$ cat config.mk
export PLATFORM = ihp-sg13g2
export DESIGN_NAME = hazard_sequencer
export DESIGN_NICKNAME = d
export VERILOG_FILES = /design/src/rtl/hazard_pkg.sv /design/src/rtl/hazard_sequencer_sat_counter.sv /design/src/rtl/hazard_sequencer.sv
export SDC_FILE = /design/constraint.sdc
export NUM_CORES = 1
export LEC_CHECK = 0
export ABC_AREA = 1
export ABC_CLOCK_PERIOD_IN_PS = 1630
export BUFFER_PORTS_ARGS = -buffer_cell sg13g2_buf_2
export CORE_ASPECT_RATIO = 1.2
export CORE_UTILIZATION = 45
export CTS_BUF_LIST = sg13g2_buf_4 sg13g2_buf_8 sg13g2_buf_16
export CTS_CLUSTER_DIAMETER = 150
export DETAILED_ROUTE_END_ITERATION = 7
export PLACE_DENSITY = 0.68
export REMOVE_ABC_BUFFERS = 1
export SETUP_SLACK_MARGIN = 0.05
export SYNTH_ARGS = -nofsm -noshare
export SYNTH_HDL_FRONTEND = slang
export SYNTH_SLANG_ARGS = --single-unit
$ cat constraint.sdc
create_clock -name clk -period 1.63 [get_ports clk]
set_input_delay 0.326 -clock clk [delete_from_list [all_inputs] [get_ports clk]]
set_output_delay 0.326 -clock clk [all_outputs]
set_load 0.03 [all_outputs]
$ cat src/rtl/hazard_pkg.sv
// Shared types and defaults for the pipeline hazard sequencer.
// State encoding and parameter defaults live here so every user agrees.
package hazard_pkg;

  typedef enum logic [1:0] {
    RUN      = 2'd0,
    MEM_WAIT = 2'd1,
    HALT     = 2'd2
  } hz_state_e;

  localparam int TIMEOUT_DEF = 15;
  localparam int CNT_W_DEF   = 16;

endpackage

$ cat src/rtl/hazard_sequencer_sat_counter.sv
// Saturating event counter used for the hazard performance counters.
// Holds at all-ones instead of wrapping.
module sat_counter #(
  parameter int W = 8
) (
  input  logic         clk,
  input  logic         rst,
  input  logic         inc,
  output logic [W-1:0] count
);

  logic [W-1:0] count_q;
  logic [W-1:0] count_d;

  always_comb begin
    count_d = count_q;
    if (inc && (count_q != {W{1'b1}})) begin
      count_d = count_q + W'(1);
    end
  end

  always_ff @(posedge clk) begin
    if (rst) begin
      count_q <= '0;
    end else begin
      count_q <= count_d;
    end
  end

  assign count = count_q;

endmodule

$ cat src/rtl/hazard_sequencer.sv
// Pipeline hazard sequencer: load-use stall, branch flush, memory wait
// with timeout halt, plus saturating performance counters.
import hazard_pkg::*;

module hazard_sequencer #(
  parameter int TIMEOUT = TIMEOUT_DEF,
  parameter int CNT_W   = CNT_W_DEF
) (
  input  logic             clk,
  input  logic             rst,
  input  logic [4:0]       D_rs,
  input  logic [4:0]       D_rt,
  input  logic [4:0]       X_rt,
  input  logic             X_MemRead,
  input  logic             M_branchTaken,
  input  logic             M_memReq,
  input  logic             M_memReady,
  output logic             PCwrite,
  output logic             IFIDwrite,
  output logic             IFIDflush,
  output logic             hazardIDEXenable,
  output logic             EXMEMflush,
  output logic             pipeHold,
  output logic             errTimeout,
  output logic [CNT_W-1:0] stallCount,
  output logic [CNT_W-1:0] flushCount,
  output logic [CNT_W-1:0] waitCount
);

  localparam int TW = $clog2(TIMEOUT + 1);

  hz_state_e state_q;
  hz_state_e state_d;
  logic [TW-1:0] tmr_q;
  logic [TW-1:0] tmr_d;
  logic [TW-1:0] tmr_inc;

  logic mem_stall;
  logic load_use;
  logic tmo_hit;
  logic stall_inc;
  logic flush_inc;
  logic wait_inc;

  logic [CNT_W-1:0] stall_cnt;
  logic [CNT_W-1:0] flush_cnt;
  logic [CNT_W-1:0] wait_cnt;

  assign mem_stall = M_memReq && !M_memReady;
  assign load_use  = X_MemRead && (X_rt != 5'd0) &&
                     ((X_rt == D_rs) || (X_rt == D_rt));

  // Timer is zero in RUN, so the first frozen cycle counts as wait #1.
  assign tmr_inc = tmr_q + TW'(1);
  assign tmo_hit = (tmr_inc == TW'(TIMEOUT));

  always_comb begin
    PCwrite          = 1'b1;
    IFIDwrite        = 1'b1;
    IFIDflush        = 1'b0;
    hazardIDEXenable = 1'b0;
    EXMEMflush       = 1'b0;
    pipeHold         = 1'b0;
    stall_inc        = 1'b0;
    flush_inc        = 1'b0;
    wait_inc         = 1'b0;
    state_d          = state_q;
    tmr_d            = tmr_q;

    unique case (state_q)
      RUN: begin
        if (mem_stall) begin
          PCwrite   = 1'b0;
          IFIDwrite = 1'b0;
          pipeHold  = 1'b1;
          wait_inc  = 1'b1;
          tmr_d     = tmr_inc;
          state_d   = tmo_hit ? HALT : MEM_WAIT;
        end else if (M_branchTaken) begin
          IFIDflush        = 1'b1;
          hazardIDEXenable = 1'b1;
          EXMEMflush       = 1'b1;
          flush_inc        = 1'b1;
        end else if (load_use) begin
          PCwrite          = 1'b0;
          IFIDwrite        = 1'b0;
          hazardIDEXenable = 1'b1;
          stall_inc        = 1'b1;
        end
      end
      MEM_WAIT: begin
        if (!M_memReady) begin
          PCwrite   = 1'b0;
          IFIDwrite = 1'b0;
          pipeHold  = 1'b1;
          wait_inc  = 1'b1;
          tmr_d     = tmr_inc;
          state_d   = tmo_hit ? HALT : MEM_WAIT;
        end else begin
          tmr_d   = '0;
          state_d = RUN;
        end
      end
      HALT: begin
        PCwrite   = 1'b0;
        IFIDwrite = 1'b0;
        pipeHold  = 1'b1;
      end
      default: begin
        tmr_d   = '0;
        state_d = RUN;
      end
    endcase

    // Reset drives the pipeline into a fully flushed, non-advancing state.
    if (rst) begin
      PCwrite          = 1'b0;
      IFIDwrite        = 1'b0;
      IFIDflush        = 1'b1;
      hazardIDEXenable = 1'b1;
      EXMEMflush       = 1'b1;
      pipeHold         = 1'b0;
      stall_inc        = 1'b0;
      flush_inc        = 1'b0;
      wait_inc         = 1'b0;
    end
  end

  always_ff @(posedge clk) begin
    if (rst) begin
      state_q <= RUN;
      tmr_q   <= '0;
    end else begin
      state_q <= state_d;
      tmr_q   <= tmr_d;
    end
  end

  sat_counter #(.W(CNT_W)) u_stall_cnt (
    .clk   (clk),
    .rst   (rst),
    .inc   (stall_inc),
    .count (stall_cnt)
  );

  sat_counter #(.W(CNT_W)) u_flush_cnt (
    .clk   (clk),
    .rst   (rst),
    .inc   (flush_inc),
    .count (flush_cnt)
  );

  sat_counter #(.W(CNT_W)) u_wait_cnt (
    .clk   (clk),
    .rst   (rst),
    .inc   (wait_inc),
    .count (wait_cnt)
  );

  assign errTimeout = (state_q == HALT) && !rst;
  assign stallCount = rst ? '0 : stall_cnt;
  assign flushCount = rst ? '0 : flush_cnt;
  assign waitCount  = rst ? '0 : wait_cnt;

endmodule

==> flow_summary.ini <==
[global_route]
grt_max_degree = 9
grt_pass1_wl_um = 18450
antenna_found_initial = 0
track_usage = 0.07182
overflow = 0
grt_pass1_vias = 3048

[finish]
fin_cells = 644
multi_input_area_mm2 = 0.002805
register_area_mm2 = 0.002651
postLayoutCoreUtil = 0.6164
layout.nets = 665
syn2layout_area_growth_pct = 32.04
drive_above_1_share = 0.2112
n_fill_cell = 704
n_antenna_cell = 0

[sta]
fin_crit_sh = 0.9874
period_minus_slack_ps = 1610
drv_fanout = 0
maxSlewHeadroom = 0.9309
setup_violations = 0
fin_worst_skew_ps = 7.643
grt_setup_unrepaired = yes
worst_slew_pin_slew_ps = 173.3
finalHoldViolations = 0
fin_hold_ws_ps = 292.1
slew_viol_final = 0
timing.final.ws_setup_ps = 20.48
fmax_mhz = 621.3

[critical_path]
worstSetupStartpointType = flop
crit_arrival_ps = 1720
path_class = flop to flop
worstPathMaxFanout = 8
required_ps = 1740
end_kind = flop
cp_slowest_cell = dfrbpq_2
path_cells = nand2_2, nor3_2, nand4_1, buf_1, nor3_2, nand3_1, buf_4, nor3_2, nand3_1, buf_4, buf_8, nand3_1, nand2_1, nor2_1
crit_path_max_incr_delay_ps = 200

[synth]
synth-xor-area-share = 0.04483
synth_comb_area_leader = simple AND/OR/NAND/NOR gates
synth_top_cells_by_area = dfrbpq_1 45%, nor2_1 11%, nand2_1 7.6%
synth_area_mm2 = 0.005828
synth.distinct_cells = 28
yosysTopAreaCellShare = 0.4539
synth_top_area_cell = dfrbpq_1
netlist_instances = 439
avgSynthCellArea_um2 = 13.28
synth_seq_cells = 54
ys_warn_count = 1
synth_simple_gate_area_share = 0.3400
ys_seq_area_frac = 0.4539
synthMuxAreaShare = 0
synth-compound-area-share = 0.07471
synth_ff_type = dfrbpq_1

[pwr]
peakVddDrop_uv = 4959
p_leak_nw = 327.8
power_density_mw_per_mm2 = 323.7
total_power_mw = 2.491

[placement]
io_buffers = 75
gp_congestion = 0.4832
dp_cells = 595
dp_hpwl_um = 9101
place_worst_setup_slack_ps = -106.3

[detailed_routing]
drtIter0Drc = 171
via_per_inst = 4.874
ant_nets = 0
firstDrtPassIters = 4
wl_per_cell_um = 18.33
vias = 3139
routed_wl_um = 11810
drc = 0

[floorplan]
initial_core_util = 0.4669
die_area_mm2 = 0.02218
num_tap_cells = 0
fp.coreArea_mm2 = 0.01248
pin_count = 76
rows = 32
fp.dieW_um = 138.9
die_h_um = 159.7

[clock_tree]
clkSinkCount = 54
cts_buffers = 9
clock_path_buffers = 2
cts_tree = done
path_clk_slew_ps = 50
clk_latency_ps = 240
htree_levels = 3
clockRootBuffer = buf_4

[flow_run]
maxCapViolCount = 0

[min_path]
worstHoldPathType = flop to flop

[run_status]
status = finished clean
==> critical path: cells and delay by family, from the launching register on <==
kind | cells | cell delay [ps]
and+or+nand+nor | 10 | 880
buffers and inverters | 4 | 390
DFF | 1 | 200
==> placed cells by master (no fill, tap or decap), types with 9 or more instances in the layout <==
master,n
o21ai_1,11
xnor2_1,13
buf_2,79
nand2b_1,9
buf_1,71
a21oi_1,26
nand2_2,15
buf_4,11
tiehi,54
nor2b_1,17
nor3_1,14
nand2_1,49
inv_1,63
dfrbpq_1,51
nor3_2,9
nor2_1,84
nand3_1,26
==> layout make-up <==
| cell class | count | share of cell area |
|---|---|---|
| tie | 54 | 0.05093 |
| sequential | 54 | 0.3445 |
| inverter | 63 | 0.04551 |
| multi-input combinational | 306 | 0.3645 |
| timing repair buffer | 156 | 0.1761 |
| clock buffer | 9 | 0.01698 |
| clock inverter | 2 | 0.001415 |
==> state kept, by name, summed over array words and instances, names as in the netlist <==
register	flops
u_wait_cnt.count	16
tmr_q	4
u_stall_cnt.count	16
state_q	2
u_flush_cnt.count	16
==> kinds of logic (layout without fill, tap and decap cells) <==
group	Yosys count	in the layout
other	1	54
buffers and inverters	78	230
XOR/XNOR	18	18
AND/OR/NAND/NOR	242	242
flip-flops	54	54
AO/OA/AOI/OAI	46	46
==> metal layers <==
layer	track usage	vias to the layer above	wire length (um)
Metal4	0	0	343
Metal3	0.09516	70	4239
Metal5	0	-	0
Metal1	-	1773	-
Metal2	0.2059	1296	7222
==> timing repair <==
action / in CTS / in global routing
endpoints found under the setup margin: 9 / 44
gates cloned: 0 / 0
gates resized for setup: 4 / 36
hold buffers: 0 / 0
pin swaps: 4 / 18
hold endpoints to repair: 0 / 0
setup buffers: 12 / 26
==> synth_stat cells (2+ instances only) <==
library cell  count
nand2_2           3
nor2_1           89
nor2b_1          19
and3_1            2
dfrbpq_1         54
nor4_1            2
and2_1            3
o21ai_1          11
xor2_1            5
nor3_2            4
a21o_1            3
nor3_1           19
buf_4             3
inv_1            61
nand3_1          26
nand2b_1          9
buf_1            11
a21oi_1          30
nand2_1          61
nand4_1           4
xnor2_1          13
==> power by group <==
| group | total (mW) | internal, mW | switching [mW] |
|---|---|---|---|
| logic | 0.184 | 0.0693 | 0.115 |
| clock network | 0.498 | 0.208 | 0.290 |
| registers | 1.81 | 1.80 | 0.00580 |
==> final timing paths <==
path | start | endpoint | slack, ps | cells after the start
worst min-delay path | u_stall_cnt.count[5] | u_stall_cnt.count[5] | 290 | 2
worst max register to register | u_wait_cnt.count[1] | u_wait_cnt.count[4] | 20 | 14
worst min register to register | u_stall_cnt.count[5] | u_stall_cnt.count[5] | 290 | 2
worst max-delay path | u_wait_cnt.count[1] | u_wait_cnt.count[4] | 20 | 14
==> per-stage QoR <==
step | cell area [um^2] | setup TNS (ps)
floorplan | 6066 | -13.82
global placement | 7080 | -508.2
detailed placement | 7080 | -820.0
CTS | 7321 | 0
global route | 7695 | -1196
finish | 7695 | 0
(Power assumes the default switching activity.)
